==> config.mk <==
export PLATFORM = asap7
export DESIGN_NAME = pwm_capture
export DESIGN_NICKNAME = d
export VERILOG_FILES = /design/src/rtl/pwm_capture.sv
export SDC_FILE = /design/constraint.sdc
export NUM_CORES = 1
export LEC_CHECK = 0
export ABC_AREA = 1
export BUFFER_PORTS_ARGS = -buffer_cell BUFx2_ASAP7_75t_R
export CAP_MARGIN = 20
export CORE_UTILIZATION = 50
export CORNER = WC
export CTS_CLUSTER_SIZE = 20
export DETAILED_ROUTE_END_ITERATION = 8
export GPL_ROUTABILITY_DRIVEN = 1
export HOLD_SLACK_MARGIN = 15.0
export PLACE_DENSITY = 0.69
export SLEW_MARGIN = 20
export SYNTH_ARGS = -nofsm -noshare
export SYNTH_HDL_FRONTEND = slang
export SYNTH_SLANG_ARGS = --single-unit
==> constraint.sdc <==
# times in ps, capacitances in fF
create_clock -name i_clk -period 1700 [get_ports i_clk]
set_clock_uncertainty 10 [all_clocks]
set_input_delay 340 -clock i_clk [delete_from_list [all_inputs] [get_ports i_clk]]
set_output_delay 340 -clock i_clk [all_outputs]
set_load 10 [all_outputs]
==> src/rtl/pwm_capture.sv <==
// pwm_capture: measures PWM period/high time (i_clk cycles) over N periods; 2-bit register read side.
// Latency: pin edges act SYNC_STAGES+1 cycles later, read data 1 cycle after i_re; no backpressure, all accesses accepted.
module pwm_capture #(
    parameter int CNT_W       = 16,
    parameter int SYNC_STAGES = 2
) (
    input  logic             i_clk,
    input  logic             i_rst,
    input  logic             i_start,
    input  logic             i_pwm,
    input  logic             i_we,
    input  logic             i_re,
    input  logic [1:0]       i_addr,
    input  logic [CNT_W-1:0] i_wdata,
    output logic [CNT_W-1:0] o_rdata,
    output logic             o_rvalid,
    output logic             o_busy,
    output logic             o_capture_end
);

    typedef enum logic [1:0] {
        S_IDLE,
        S_WAIT_RISE,
        S_MEASURE,
        S_DONE
    } state_t;

    localparam logic [CNT_W-1:0] CNT_MAX = {CNT_W{1'b1}};
    localparam logic [CNT_W-1:0] CNT_ONE = CNT_W'(1);

    state_t                   state;
    logic [SYNC_STAGES-1:0]   sync_q;
    logic                     pwm_q;
    logic                     pwm_s;
    logic                     rise;
    logic                     fall;
    logic [CNT_W-1:0]         cnt;
    logic [CNT_W-1:0]         count;
    logic [CNT_W-1:0]         target;
    logic [CNT_W-1:0]         period_q;
    logic [CNT_W-1:0]         high_q;
    logic                     done_q;
    logic                     ovf_q;
    logic                     seen_fall;
    logic                     tgt_wr;
    logic [CNT_W-1:0]         rd_mux;

    always_ff @(posedge i_clk or posedge i_rst) begin
        if (i_rst) begin
            sync_q <= '0;
            pwm_q  <= 1'b0;
        end else begin
            sync_q <= {sync_q[SYNC_STAGES-2:0], i_pwm};
            pwm_q  <= sync_q[SYNC_STAGES-1];
        end
    end

    assign pwm_s = sync_q[SYNC_STAGES-1];
    assign rise  = pwm_s & ~pwm_q;
    assign fall  = ~pwm_s & pwm_q;

    // A write arriving together with i_start belongs to the capture being armed.
    assign tgt_wr = i_we && (i_addr == 2'd2) && (!o_busy || i_start);

    always_ff @(posedge i_clk or posedge i_rst) begin
        if (i_rst) begin
            target <= CNT_ONE;
        end else if (tgt_wr) begin
            target <= (i_wdata == '0) ? CNT_ONE : i_wdata;
        end
    end

    always_ff @(posedge i_clk or posedge i_rst) begin
        if (i_rst) begin
            state         <= S_IDLE;
            cnt           <= '0;
            count         <= '0;
            period_q      <= '0;
            high_q        <= '0;
            done_q        <= 1'b0;
            ovf_q         <= 1'b0;
            seen_fall     <= 1'b0;
            o_busy        <= 1'b0;
            o_capture_end <= 1'b0;
        end else begin
            o_capture_end <= 1'b0;
            if (i_start) begin
                state  <= S_WAIT_RISE;
                o_busy <= 1'b1;
                done_q <= 1'b0;
                ovf_q  <= 1'b0;
                count  <= '0;
                cnt    <= '0;
            end else begin
                case (state)
                    S_IDLE: ;
                    S_WAIT_RISE: begin
                        if (rise) begin
                            state     <= S_MEASURE;
                            cnt       <= '0;
                            seen_fall <= 1'b0;
                        end
                    end
                    S_MEASURE: begin
                        // Saturation wins over a coincident rise: that period is unrepresentable.
                        if (cnt == CNT_MAX) begin
                            period_q      <= CNT_MAX;
                            if (!seen_fall) high_q <= CNT_MAX;
                            ovf_q         <= 1'b1;
                            done_q        <= 1'b1;
                            o_capture_end <= 1'b1;
                            o_busy        <= 1'b0;
                            state         <= S_DONE;
                        end else begin
                            cnt <= cnt + CNT_ONE;
                            if (fall) begin
                                high_q    <= cnt + CNT_ONE;
                                seen_fall <= 1'b1;
                            end
                            if (rise) begin
                                period_q  <= cnt + CNT_ONE;
                                count     <= count + CNT_ONE;
                                cnt       <= '0;
                                seen_fall <= 1'b0;
                                if (count + CNT_ONE == target) begin
                                    state         <= S_DONE;
                                    done_q        <= 1'b1;
                                    o_capture_end <= 1'b1;
                                    o_busy        <= 1'b0;
                                end
                            end
                        end
                    end
                    S_DONE: ;
                    default: state <= S_IDLE;
                endcase
            end
        end
    end

    always_comb begin
        rd_mux = '0;
        case (i_addr)
            2'd0:    rd_mux = period_q;
            2'd1:    rd_mux = high_q;
            2'd2:    rd_mux = target;
            default: rd_mux = {{(CNT_W-3){1'b0}}, ovf_q, o_busy, done_q};
        endcase
    end

    always_ff @(posedge i_clk or posedge i_rst) begin
        if (i_rst) begin
            o_rdata  <= '0;
            o_rvalid <= 1'b0;
        end else begin
            o_rvalid <= i_re;
            if (i_re) o_rdata <= rd_mux;
        end
    end

endmodule

After elaboration in Yosys (flattened, before gate mapping)

Cells that the tools add are included.

Add/sub/neg operators: 2
Eq/ne operators: 15
Mux-type cells: 45
Bitwise gates (word level): 5
Reductions and logical operators: 23

Operators by type and width:

| cell                                          | number |
|---|---|
| 2-to-1 mux 16 bit                             | 14 |
| one-hot mux 16 bit (3 select lines)           | 1 |
| adder 16 x 1 -> 16 bit, second input constant | 2 |
| one-hot mux 16 bit (2 select lines)           | 1 |
| 2-to-1 mux 1 bit                              | 22 |
| == test 16 bit                                | 1 |
| == test 16 bit, second input constant         | 1 |
| logical NOT 16 bit                            | 1 |
| AND reduction 3 bit                           | 4 |
| nonzero test 2 bit                            | 6 |
| 2-to-1 mux 2 bit                              | 5 |
| != test 3 bit, second input constant          | 3 |
| nonzero test 3 bit                            | 3 |
| != test 2 bit, second input constant          | 4 |
| != test 4 bit, second input constant          | 2 |
| AND reduction 4 bit                           | 2 |
| AND reduction 5 bit                           | 1 |
| == test 2 x 1 -> 1 bit, second input constant | 2 |
| == test 2 bit, second input constant          | 2 |
| one-hot mux 2 bit (2 select lines)            | 1 |
| inverter 1 bit                                | 3 |
| bitwise AND 1 bit                             | 2 |
| logical AND 1 bit                             | 2 |
| logical NOT 2 bit                             | 1 |
| 4 further kinds                               | 4 |

Flip-flop bits (word level): 107
Input port bits: 24
Output and inout bits: 19
Word-level logic and storage cells: 105

Depth between registers and ports, before layout

Gate-level depths: netlist (run 1).

Depth after elaboration: 7
Mapped depth: 16
Mapped depth without buffers: 14

Least setup slack after synthesis (run 1)

OpenSTA, ideal clock, no wires.

Path kind: input to register
From: input port i_start
To: register high_q[8]
Setup time: 37.4 ps
Arrival: 655.9 ps
Required time: 1652.6 ps
Path slack: 996.7 ps
Stages on the path: 8
Buffers on the path: 2
Cells stage by stage: BUFx2 -> INVx1 -> AND3x1 -> OAI21x1 -> INVx1 -> AOI22x1 -> BUFx6f -> OAI21x1

Longest elaborated chain between the ends: 2

Ends and longest elaborated chain:

| element                              | line | RTL |
|---|---|---|
| start: declaration                   | 9    | `input logic i_start,` |
| inverter 1 bit (no source line)      | --   |  |
| AND reduction 4 bit (no source line) | --   |  |
| end signal: assignment               | 117  | `high_q <= cnt + CNT_ONE;` |
| end: declaration                     | 41   | `logic [CNT_W-1:0] high_q;` |

Every way passes these cells.
A chain may end at the register's enable or synchronous reset.

Worst setup path after layout (run 1)

From: input port i_start
To: register high_q[7]

The elaborated chain is that of the path after synthesis.

==> impl_summary.txt, run 1 <==
----------------------------------------------------
[Route]
  Initial DRT Pass Iterations ... 3
  Total wirelength of the detailed-routed design ... 1770 um
  Post-route antenna net violation count ... 0
  Vias per cell ... 6.73
  Starting DRT DRC Count ... 80
  Via Count ... 6,124
  Post-DR wirelength/cell ... 1.94 um
  Total DRC errors in the routed layout ... 0

[Timing]
  Accumulated negative setup slack ... 0 ps
  Count of final max-slew check failures ... 0
  Period minus WS final ... 783 ps
  Maximum frequency from static timing analysis ... 1280 MHz
  Total setup violations reported at the end of the flow ... 0
  Hold Violations, Final ... 0
  Transition time at the pin with the least slew margin ... 230 ps
  RSZ-0062 raised after global routing ... no
  Post-route clock period utilization ... 46.0%
  Worst max-slew margin expressed relative to the limit ... 28.0%

[Worst setup path]
  Worst endpoint data arrival time ... 836 ps
  Required time at the endpoint of the critical path ... 1753 ps
  Type of the worst setup path ... in -> reg
  Kind of end point of the critical path ... flip-flop
  Highest net fanout along the worst path ... 18
  Type of element launching the critical path ... primary input
  Cell depth of the worst flop-to-flop path ... 14

[Global routing]
  Aggregate global routing overflow ... 0
  Largest net degree at the start of global routing ... 60
  Vias in the first global route ... 5,634
  Total routing usage reported by global routing ... 8.95%
  First-pass GRT wire length ... 2850 um

[Cells and area]
  Multi-input logic area ... 45.2 sq um
  Most frequent cells in the layout ... INVx1_ASAP7_75t_R (120), DFFASRHQNx1_ASAP7_75t_R (107), TIEHIx1_ASAP7_75t_R (107)
  Number of antenna diodes ... 0
  NumNets Final ... 830
  Area delta synth->final ... 10.7%
  Most common cell after layout, fill and taps aside ... INVx1_ASAP7_75t_R
  Post-route non-filler standard cell count ... 910
  Number of filler cells placed in the layout ... 986
  Register Area ... 40.6 sq um
  Fraction of final layout cells with drive strength greater than 1 ... 19.4%

[Clocking]
  Clk Latency, worst-skew pair ... 98 ps
  Number of H-tree branching levels ... 3
  Number of clock buffers inserted by TritonCTS ... 9
  CTS tree ... built
  Clock Root Buffer ... BUFx4_ASAP7_75t_R
  Clock sink count ... 107
  Post-cts hold buffer count ... 0
  Post-CTS setup buffer count ... 0
  Clock transition at the registers of the reported paths ... 46 ps
  Resized Gates After CTS ... 0
  Clock Path Buffers ... 2

[Logic synthesis]
  Post-synthesis instance total ... 669
  Share of the synthesized netlist area taken by xor and xnor gates ... 4.43%
  Post-synthesis share of cell area spent on and, or, nand and nor gates ... 19.6%
  Mapped cell area ... 94.1 sq um
  Post-synthesis register bit count ... 107
  Post-synthesis sequential area ratio ... 43.1%
  Area fraction in compound gates after synthesis ... 23.9%
  Combinational family with the most area after synthesis ... compound AO/OA/AOI/OAI gates
  Most used flip-flop cell after synthesis ... DFFASRHQNx1_ASAP7_75t_R
  Area share of fa/ha/maj cells after synthesis ... 0%
  Number of warning messages in the yosys log ... 1
  Count of different cell masters after synthesis ... 37
  Fraction of registers with async set or reset after synthesis ... 100%
  Synthesized area per cell ... 0.141 sq um

[Floorplanning]
  Horizontal extent of the die ... 15.7 um
  Starting Density ... 51.0%
  Overall die height ... 15.7 um
  Num ports ... 43
  Std-Cell Core Area ... 184 sq um
  Area enclosed by the die boundary ... 247 sq um
  # rows ... 50

[Placed design]
  Number of input and output port buffers inserted ... 42
  Placed cell count ... 895
  RePlAce Congestion ... 0.589
  Post-DP HPWL ... 1350 um

[Min path]
  Worst hold path class ... reg -> reg
  Hold path cells ... 1

[Run]
  Max-cap check violation count ... 0

[Pwr]
  Pwr dens ... 1090 nW/um^2
  Maximum ir drop on the vdd rail ... 0.512 mV
  Leakage power ... 940 nW

[Run status]
  Status ... finished clean

----------------------------------------------------
final cells by class:
cell class	count	share of cell area [%]
Multi-Input combinational cell	408	43.3
Sequential cell	107	38.9
Inverter	125	5.46
Tie cell	107	4.49
Timing Repair Buffer	48	3.48
Tap cell	100	2.80
Clock buffer	10	1.05
Clock inverter	5	0.448
where the power goes:
group | switching [W] | internal, W | total (W) | leakage [nW]
clock network | 0.0000195 | 0.0000105 | 0.0000300 | 25.9
registers | 0.00000451 | 0.0000469 | 0.0000517 | 230
logic | 0.0000193 | 0.0000118 | 0.0000318 | 684
final timing paths:
kind                       startpoint         to  slack, ps
max in group asynchronous       i_rst  target[0]       1165
hold / removal              sync_q[0]  sync_q[1]         58
hold reg to reg             sync_q[0]  sync_q[1]         58
setup reg to reg               cnt[0]  count[10]        926
min in group asynchronous       i_rst  sync_q[0]        266
setup / recovery              i_start  high_q[7]        917
registers in the layout, indices dropped and copies added (netlist names), 2 cells and up:
| name | cells |
|---|---|
| sync_q | 2 |
| high_q | 16 |
| o_rdata | 16 |
| state | 2 |
| target | 16 |
| count | 16 |
| cnt | 16 |
| period_q | 16 |
routing by layer:
metal | wire length, um | track usage, % | share of wire [%] | vias to the layer above
M2 | 696 | 21.9 | 39 | 3471
M7 | 0 | 0 | 0 | -
M1 | - | - | - | 2317
M6 | 0 | 0 | 0 | 0
M4 | 177 | 2.67 | 10 | 22
M5 | 19 | 1.23 | 1.1 | 0
M3 | 875 | 18.0 | 49 | 314
synthesized netlist by cell type (7+ instances only):
library cell	number	share of area [%]
OAI22x1_ASAP7_75t_R	12	1.9
OA22x2_ASAP7_75t_R	10	1.5
OAI21x1_ASAP7_75t_R	65	8.1
BUFx2_ASAP7_75t_R	17	1.3
XOR2x2_ASAP7_75t_R	24	4.1
AO22x1_ASAP7_75t_R	7	0.98
AOI21x1_ASAP7_75t_R	27	3.3
OA21x2_ASAP7_75t_R	24	2.6
NOR2x1_ASAP7_75t_R	70	6.5
NAND2x1_ASAP7_75t_R	62	5.8
DFFASRHQNx1_ASAP7_75t_R	107	43
INVx1_ASAP7_75t_R	121	5.6
OR4x1_ASAP7_75t_R	14	1.5
AND3x1_ASAP7_75t_R	7	0.65
NOR3x1_ASAP7_75t_R	8	1.4
AO21x2_ASAP7_75t_R	8	0.87
AOI22x1_ASAP7_75t_R	14	2.2
AO21x1_ASAP7_75t_R	25	2.3
worst max-delay path, cell delays in order:
cell	delay, ps
BUFx2_ASAP7_75t_R	64
INVx1_ASAP7_75t_R	118
AND3x1_ASAP7_75t_R	90
OAI21x1_ASAP7_75t_R	34
INVx1_ASAP7_75t_R	39
AOI22x1_ASAP7_75t_R	23
BUFx2_ASAP7_75t_R	81
OAI21x1_ASAP7_75t_R	35
per-stage QoR:
stage          utilization, %  area [sq um]  power (W)  worst slack, ps  hold slack, ps
4_1_cts                  56.5           104   0.000114              924            58.2
5_1_grt                  56.5           104   0.000118              894            61.0
2_1_floorplan               -          98.8  0.0000799              698            57.2
3_3_place_gp             55.5           102  0.0000843              827            57.9
6_report                 56.5           104   0.000113              917            57.7
3_5_place_dp             55.6           103  0.0000847              816            59.1
cell families (layout without fill, tap and decap cells):
| group | Yosys count | count (layout) |
|---|---|---|
| compound gates | 193 | 193 |
| simple gates | 189 | 189 |
| buf+inv | 153 | 188 |
| flops | 107 | 107 |
| xor+xnor | 26 | 26 |
| other cells | 1 | 107 |
(Power assumes the default switching activity.)
==> inputs of run 2 (changes only) <==
ABC_AREA = 0   (was 1)
PLACE_DENSITY = 0.71   (was 0.69)
clock period = 686 ps   (was 1700 ps; I/O delays follow)
==> run 2 against run 1 <==
  * Clock power grew to 2.7 times the previous value
  * Design area is 6.6% lower
  * Worst hold slack worse by 28 ps
  * Global-route usage is 0.14 points higher
  * Cell count is 12% lower
  * Synthesized cell count is 18% lower
  * Critical path depth is 1 lower
  * Non-clock buffer count is 24 higher
  * Area after synthesis is 9.3% lower
  * Count of clock-buffer cells in the layout is 2 higher
  * Sequential cell count stayed put
  * Largest power group unchanged
==> impl_summary.txt, run 2 <==
----------------------------------------------------
[Route]
  Via Count ... 5,672 (-7.4%)
  Initial DRT Pass Iterations ... 3 (unchanged)
  Vias per cell ... 7.07 (+5.1%)
  Starting DRT DRC Count ... 169 (+110%)
  Total wirelength of the detailed-routed design ... 1660 um (-6.2%)
  Post-route antenna net violation count ... 0 (unchanged)
  Total DRC errors in the routed layout ... 0 (unchanged)
  Post-DR wirelength/cell ... 2.07 um (+6.4%)

[Run]
  Max-cap check violation count ... 0 (unchanged)

[Pwr]
  Pwr dens ... 3190 nW/um^2 (+190%)
  Pwr Total ... 0.000310 W (+170%)
  Proportion of power drawn by the clock network ... 25.6% (-0.8 points)
  Leakage power ... 927 nW (-1.4%)
  Maximum ir drop on the vdd rail ... 1.09 mV (+110%)
  Power share of the combinational group ... 25.5% (-2.6 points)
  Power Internal ... 0.000205 W (+200%)
  Switching power as a share of total power ... 33.7% (-4.5 points)
  Net Switching ... 0.000105 W (+140%)
  Relative contribution of sequential cells to total power ... 48.8% (+3.3 points)

[Global routing]
  Aggregate global routing overflow ... 0 (unchanged)
  First-pass GRT wire length ... 2640 um (-7.4%)
  Total routing usage reported by global routing ... 9.09% (+0.14 points)
  Largest net degree at the start of global routing ... 69 (+15%)
  Vias in the first global route ... 5,039 (-11%)

[Logic synthesis]
  Most numerous cell types in the synthesized netlist ... DFFASRHQNx1_ASAP7_75t_R (107), INVx1_ASAP7_75t_R (43), OR3x1_ASAP7_75t_R (37)
  Synthesized area per cell ... 0.155 sq um (+10%)
  Fraction of synthesized cell area taken by the top area cell type ... 47.5% (+4.4 points)
  Post-synthesis sequential area ratio ... 47.5% (+4.4 points)
  Cell accounting for the most synthesized area ... DFFASRHQNx1_ASAP7_75t_R
  Post-synthesis register bit count ... 107 (unchanged)
  Most repeated cell in the gate-level netlist after synthesis ... DFFASRHQNx1_ASAP7_75t_R
  Most used flip-flop cell after synthesis ... DFFASRHQNx1_ASAP7_75t_R
  Count of different cell masters after synthesis ... 31 (-16%)
  Top cells by area in the synthesized netlist ... DFFASRHQNx1_ASAP7_75t_R (47%), XNOR2x2_ASAP7_75t_R (5.6%), AOI21x1_ASAP7_75t_R (3.8%), OR3x1_ASAP7_75t_R (3.8%), NAND2x1_ASAP7_75t_R (3.5%)
  Mapped cell area ... 85.4 sq um (-9.3%)
  Post-synthesis instance total ... 551 (-18%)
  Fraction of registers with async set or reset after synthesis ... 100% (unchanged)
  Number of warning messages in the yosys log ... 1 (unchanged)

[Clocking]
  Number of clock buffers inserted by TritonCTS ... 9 (unchanged)
  Clk Latency, worst-skew pair ... 98 ps (about the same)
  Clock Root Buffer ... BUFx4_ASAP7_75t_R
  Clock Path Buffers ... 2 (unchanged)
  Clock transition at the registers of the reported paths ... 48 ps (+2 ps)
  Resized Gates After CTS ... 0 (unchanged)
  Clock sink count ... 107 (unchanged)
  Number of H-tree branching levels ... 3 (unchanged)
  CTS tree ... built

[Min path]
  Worst hold path class ... in -> async

[Placed design]
  RePlAce Congestion ... 0.585 (-0.76%)
  Post-DP HPWL ... 1250 um (-7.6%)
  Post-placement setup slack ... 52.8 ps (-763 ps)
  Number of input and output port buffers inserted ... 42 (unchanged)
  Dpl cell area ... 94.5 sq um (-7.9%)

[Timing]
  Final hold slack ... 29.4 ps (-28.3 ps)
  Maximum frequency from static timing analysis ... 1560 MHz
  Transition time at the pin with the least slew margin ... 234 ps (+3.84 ps)
  Total setup violations reported at the end of the flow ... 0 (unchanged)
  RSZ-0062 raised after global routing ... no
  Count of final max-slew check failures ... 0 (unchanged)
  Accumulated negative setup slack ... 0 ps (unchanged)
  Post-route clock period utilization ... 93.7%
  PnR worst setup slack ... 42.9 ps (-874 ps)
  Hold Violations, Final ... 0 (unchanged)
  Period minus WS final ... 643 ps
  Worst max-slew margin expressed relative to the limit ... 26.8% (-1.2 points)

[Cells and area]
  Area delta synth->final ... 13.9%
  Final instance area ... 97.3 sq um (-6.6%)
  NumNets Final ... 725 (-13%)
  Number of antenna diodes ... 0 (unchanged)
  Fraction of final layout cells with drive strength greater than 1 ... 31.2% (+12 points)
  Most frequent cells in the layout ... DFFASRHQNx1_ASAP7_75t_R (107), TIEHIx1_ASAP7_75t_R (107), BUFx2_ASAP7_75t_R (66)

[Floorplanning]
  Overall die height ... 15.1 um (-4.1%)
  Num ports ... 43 (unchanged)
  # rows ... 48 (-4.0%)
  Std-Cell Core Area ... 169 sq um (-8.6%)
  Area enclosed by the die boundary ... 227 sq um (-8.1%)
  Horizontal extent of the die ... 15.1 um (-4.1%)
  Starting Density ... 50.6% (-0.40 points)

[Worst setup path]
  Cell depth of the worst flop-to-flop path ... 7 (-7)
  Origin of the worst setup path ... cnt[5]
  Type of element launching the critical path ... flip-flop
  Kind of end point of the critical path ... flip-flop
  Minimum setup slack among reg-to-reg paths ... 43 ps (-883 ps)
  Worst endpoint data arrival time ... 697 ps (-139 ps)
  Type of the worst setup path ... reg -> reg
  Required time at the endpoint of the critical path ... 740 ps (-1013 ps)
  Origin of the critical flop-to-flop path ... cnt[5]
  Highest net fanout along the worst path ... 9 (-9)
  Worst reg2reg endpoint ... cnt[2]

[Run status]
  Status ... finished clean

----------------------------------------------------
-- run 2: area by class of cell --
class / instances / area (sq um)
timing repair buffer: 72 / 5.96
fill: 878 / 71.4
tap: 96 / 2.80
clock inverter: 4 / 0.379
inverter: 43 / 1.92
multi-input combinational: 361 / 39.6
tie: 107 / 4.68
clock buffer: 12 / 1.40
sequential: 107 / 40.6
-- run 2: layer usage --
metal,vias up,wire [um],global-route usage (%)
M6,0,0,0
M4,32,154,1.55
M7,-,0,0
M3,334,816,17.7
M5,0,38,2.50
M1,2103,-,-
M2,3203,649,22.9
-- run 2: power groups by stage --
stage / clock network (W) / logic, W / registers (W)
2_1_floorplan: 0 / 0.0000680 / 0.000152
3_3_place_gp: 0 / 0.0000771 / 0.000155
3_5_place_dp: 0 / 0.0000779 / 0.000155
4_1_cts: 0.0000808 / 0.0000781 / 0.000152
5_1_grt: 0.0000857 / 0.0000832 / 0.000153
6_report: 0.0000795 / 0.0000793 / 0.000152
-- run 2: cells by family after synthesis --
family,synth area share (%)
other,0.0512
AND/OR/NAND/NOR,18.2
XOR/XNOR,7.53
flip-flops,47.5
AO/OA/AOI/OAI,20.6
buffers and inverters,6.11
-- run 2: critical path, cell delays in order, from the launching register on --
cell and delay (ps):
DFFASRHQNx1_ASAP7_75t_R 124, OR4x1_ASAP7_75t_R 79, OR5x1_ASAP7_75t_R 101, OR3x1_ASAP7_75t_R 74, AND2x2_ASAP7_75t_R 46, OR3x1_ASAP7_75t_R 90
BUFx6f_ASAP7_75t_R 59, OAI22x1_ASAP7_75t_R 23
-- run 2: worst max-delay path by stage --
stage                   to  cells after the start  slack (ps)
floorplan           done_q                      8          58
global placement    done_q                      7          62
detailed placement  cnt[5]                      7          53
CTS                 cnt[2]                      7          45
global route        cnt[2]                      7          30
finish              cnt[2]                      7          43
-- run 2: timing repair --
action / 4_1_cts / 5_1_grt
setup buffers: 0 / 0
hold endpoints to repair: 0 / 1
hold buffers: 0 / 1
-- run 2: metrics by stage --
step / instances / util [%]
floorplan: 657 / -
global placement: 781 / 56.1
detailed placement: 781 / 56.1
CTS: 797 / 57.1
global route: 802 / 57.7
finish: 802 / 57.7
==> inputs of run 3 (changes only) <==
REMOVE_ABC_BUFFERS = 1   (was unset)
==> run 3 against run 2 <==
  * Register-to-register slack better by 3 ps
  * Via count is 3.3% higher
  * Count of clock-buffer cells in the layout is 1 lower
  * Sequential cell count stayed put
  * Setup slack better by 2.6 ps
  * First-iteration DRC count is 3.6% lower
  * Worst hold slack better by 18 ps
  * Sequential power hardly changed
  * Design area is 0.16% lower
  * Critical endpoint is now done_q
  * Largest power group unchanged
  * Highest routed layer unchanged
==> impl_summary.txt, run 3 (synthesis gave the netlist of run 2 again) <==
----------------------------------------------------
[Run status]
  Status ... finished clean

[Worst setup path]
  Cell type of the slowest stage on the worst timing path ... DFFASRHQNx1_ASAP7_75t_R
  Slowest cell delay on critical path ... 122 ps (-2 ps)
  Critical path buffer and inverter count ... 0 (-1)
  Cell depth of the worst flop-to-flop path ... 7 (unchanged)
  Type of the worst setup path ... reg -> reg
  Type of element launching the critical path ... flip-flop
  Kind of end point of the critical path ... flip-flop
  Sequence of cells on the critical path ... OR5x1 > OR5x1 > XNOR2x2 > AND5x1 > AND5x1 > AND3x1 > OA211x2
  Worst endpoint data arrival time ... 704 ps (+7 ps)
  Critical path's top delay family ... simple AND/OR/NAND/NOR gates
  Highest net fanout along the worst path ... 5 (-4)
  Minimum setup slack among reg-to-reg paths ... 46 ps (+3 ps)
  Origin of the critical flop-to-flop path ... count[4]
  Required time at the endpoint of the critical path ... 750 ps (+10 ps)
  Worst reg2reg endpoint ... done_q

[Route]
  Total wirelength of the detailed-routed design ... 1710 um (+3.0%)
  Total DRC errors in the routed layout ... 0 (unchanged)
  Post-DR wirelength/cell ... 2.13 um (+3.1%)
  M3 wire length ... 888 um (+8.8%)
  Starting DRT DRC Count ... 163 (-3.6%)
  Post-route antenna net violation count ... 0 (unchanged)
  M2 routed wirelength after detailed routing ... 611 um (-5.9%)
  Initial DRT Pass Iterations ... 4 (+1)
  Via Count ... 5,859 (+3.3%)
  Routed wl M4 ... 151 um (-1.9%)
  Vias per cell ... 7.31 (+3.4%)

[Pwr]
  Pwr dens ... 3220 nW/um^2 (+0.92%)
  Proportion of power drawn by the clock network ... 26.5% (+0.9 points)
  Leakage power ... 922 nW (-0.60%)
  Maximum ir drop on the vdd rail ... 1.16 mV (+6.3%)
  Power share of the combinational group ... 25.2% (-0.3 points)
  Switching power as a share of total power ... 34.4% (+0.67 points)
  Relative contribution of sequential cells to total power ... 48.3% (-0.5 points)
  Net Switching ... 0.000107 W (+2.8%)
  Power Internal ... 0.000204 W (-0.26%)

[Timing]
  Transition time at the pin with the least slew margin ... 225 ps (-8.69 ps)
  Final hold slack ... 47.3 ps (+17.9 ps)
  Hold Violations, Final ... 0 (unchanged)
  RSZ-0062 raised after global routing ... no
  Period minus WS final ... 640 ps (-2.62 ps)
  Total setup violations reported at the end of the flow ... 0 (unchanged)
  Post-route clock period utilization ... 93.4% (-0.38 points)
  Worst max-slew margin expressed relative to the limit ... 29.5% (+2.7 points)
  Maximum frequency from static timing analysis ... 1560 MHz (+0.41%)
  Count of final max-slew check failures ... 0 (unchanged)

[Min path]
  Worst hold path class ... in -> reg
  Hold path cells ... 2
  Hold Path Origin ... i_pwm
  Worst hold endpoint ... sync_q[0]

[Floorplanning]
  Starting Density ... 50.6% (unchanged)
  Overall die height ... 15.1 um (unchanged)
  Area enclosed by the die boundary ... 227 sq um (unchanged)
  Num ports ... 43 (unchanged)
  Horizontal extent of the die ... 15.1 um (unchanged)
  Std-Cell Core Area ... 169 sq um (unchanged)
  # rows ... 48 (unchanged)

[Clocking]
  Number of H-tree branching levels ... 3 (unchanged)
  Clock Path Buffers ... 2 (unchanged)
  Clk Latency, worst-skew pair ... 101 ps (+3 ps)
  Clock Root Buffer ... BUFx4_ASAP7_75t_R
  CTS tree ... built
  Resized Gates After CTS ... 0 (unchanged)
  Clock transition at the registers of the reported paths ... 47 ps (about the same)
  Clock sink count ... 107 (unchanged)
  Number of clock buffers inserted by TritonCTS ... 9 (unchanged)

[Cells and area]
  Final instance area ... 97.1 sq um (-0.16%)
  Post-route non-filler standard cell count ... 801 (-0.12%)
  Core occupancy in the finished layout ... 57.6% (-0.095 points)
  Multi-input logic area ... 39.6 sq um (unchanged)
  Register Area ... 40.6 sq um (unchanged)
  Area delta synth->final ... 13.7%
  Most frequent cells in the layout ... DFFASRHQNx1_ASAP7_75t_R (107), TIEHIx1_ASAP7_75t_R (107), BUFx2_ASAP7_75t_R (61)
  Fraction of final layout cells with drive strength greater than 1 ... 31.1% (-0.098 points)
  Number of antenna diodes ... 0 (unchanged)
  Number of filler cells placed in the layout ... 823 (-6.3%)
  NumNets Final ... 724 (-0.14%)

[Placed design]
  Dpl cell area ... 94.7 sq um (+0.22%)
  Number of input and output port buffers inserted ... 42 (unchanged)
  Post-DP HPWL ... 1260 um (+1.2%)
  RePlAce Congestion ... 0.605 (+3.4%)
  Placed cell count ... 782 (+0.13%)

[Global routing]
  Vias in the first global route ... 5,331 (+5.8%)
  Total routing usage reported by global routing ... 9.44% (+0.35 points)
  Aggregate global routing overflow ... 0 (unchanged)
  First-pass GRT wire length ... 2730 um (+3.5%)
  Largest net degree at the start of global routing ... 57 (-17%)

[Run]
  Max-cap check violation count ... 0 (unchanged)

----------------------------------------------------
-- run 3: cell count changes in the layout (fill, tap and decap cells not counted), sizes merged --
cell	before	now
CKINVDC	0	1
BUF	84	82
-- run 3: routing by layer --
metal | global-route usage [%] | part of all wire, % | vias up
M7 | 0 | 0 | -
M6 | 0 | 0 | 0
M5 | 2.57 | 3.2 | 0
M4 | 2.47 | 8.8 | 56
M3 | 19.8 | 52 | 388
M2 | 21.2 | 36 | 3314
M1 | - | - | 2101
-- run 3: worst max path at each step --
| stage | start | end | cells past startpoint |
|---|---|---|---|
| CTS | count[4] | done_q | 7 |
| finish | count[4] | done_q | 7 |
| global placement | count[4] | done_q | 7 |
| global route | count[4] | done_q | 7 |
| floorplan | i_rst | target[0] | 1 |
| detailed placement | count[4] | done_q | 7 |
-- run 3: through the flow --
stage | power (W) | TNS [ps] | setup WS [ps]
floorplan | 0.000217 | -160 | -113
global placement | 0.000232 | 0 | 62.4
detailed placement | 0.000233 | 0 | 58.1
CTS | 0.000314 | 0 | 52.4
global route | 0.000323 | 0 | 34.2
finish | 0.000313 | 0 | 45.5
-- run 3: final cells by class --
class,count,share of cell area [%]
sequential,107,41.8
multi-input combinational,361,40.8
timing repair buffer,71,5.69
tie,107,4.82
tap,96,2.88
inverter,43,1.98
clock buffer,11,1.37
clock inverter,5,0.751
-- run 3: worst reg2reg max path, delay by kind of cell, from the launching register on --
kind	cells	stage delay [ps]
AO/OA/AOI/OAI	1	47
flip-flops	1	122
XOR/XNOR	1	52
AND/OR/NAND/NOR	5	385
-- run 3: repair_timing --
item | in CTS | in global routing
hold endpoints to repair | 0 | 1
hold buffers | 0 | 1
setup buffers | 0 | 0
-- run 3: power by group through the flow --
stage                     logic [W]  registers, W  clock network, W
after global placement    0.0000775      0.000155                 0
after CTS                 0.0000785      0.000151         0.0000841
after global routing      0.0000825      0.000152         0.0000884
after detailed placement  0.0000783      0.000155                 0
after floorplan           0.0000649      0.000152                 0
final                     0.0000789      0.000151         0.0000828
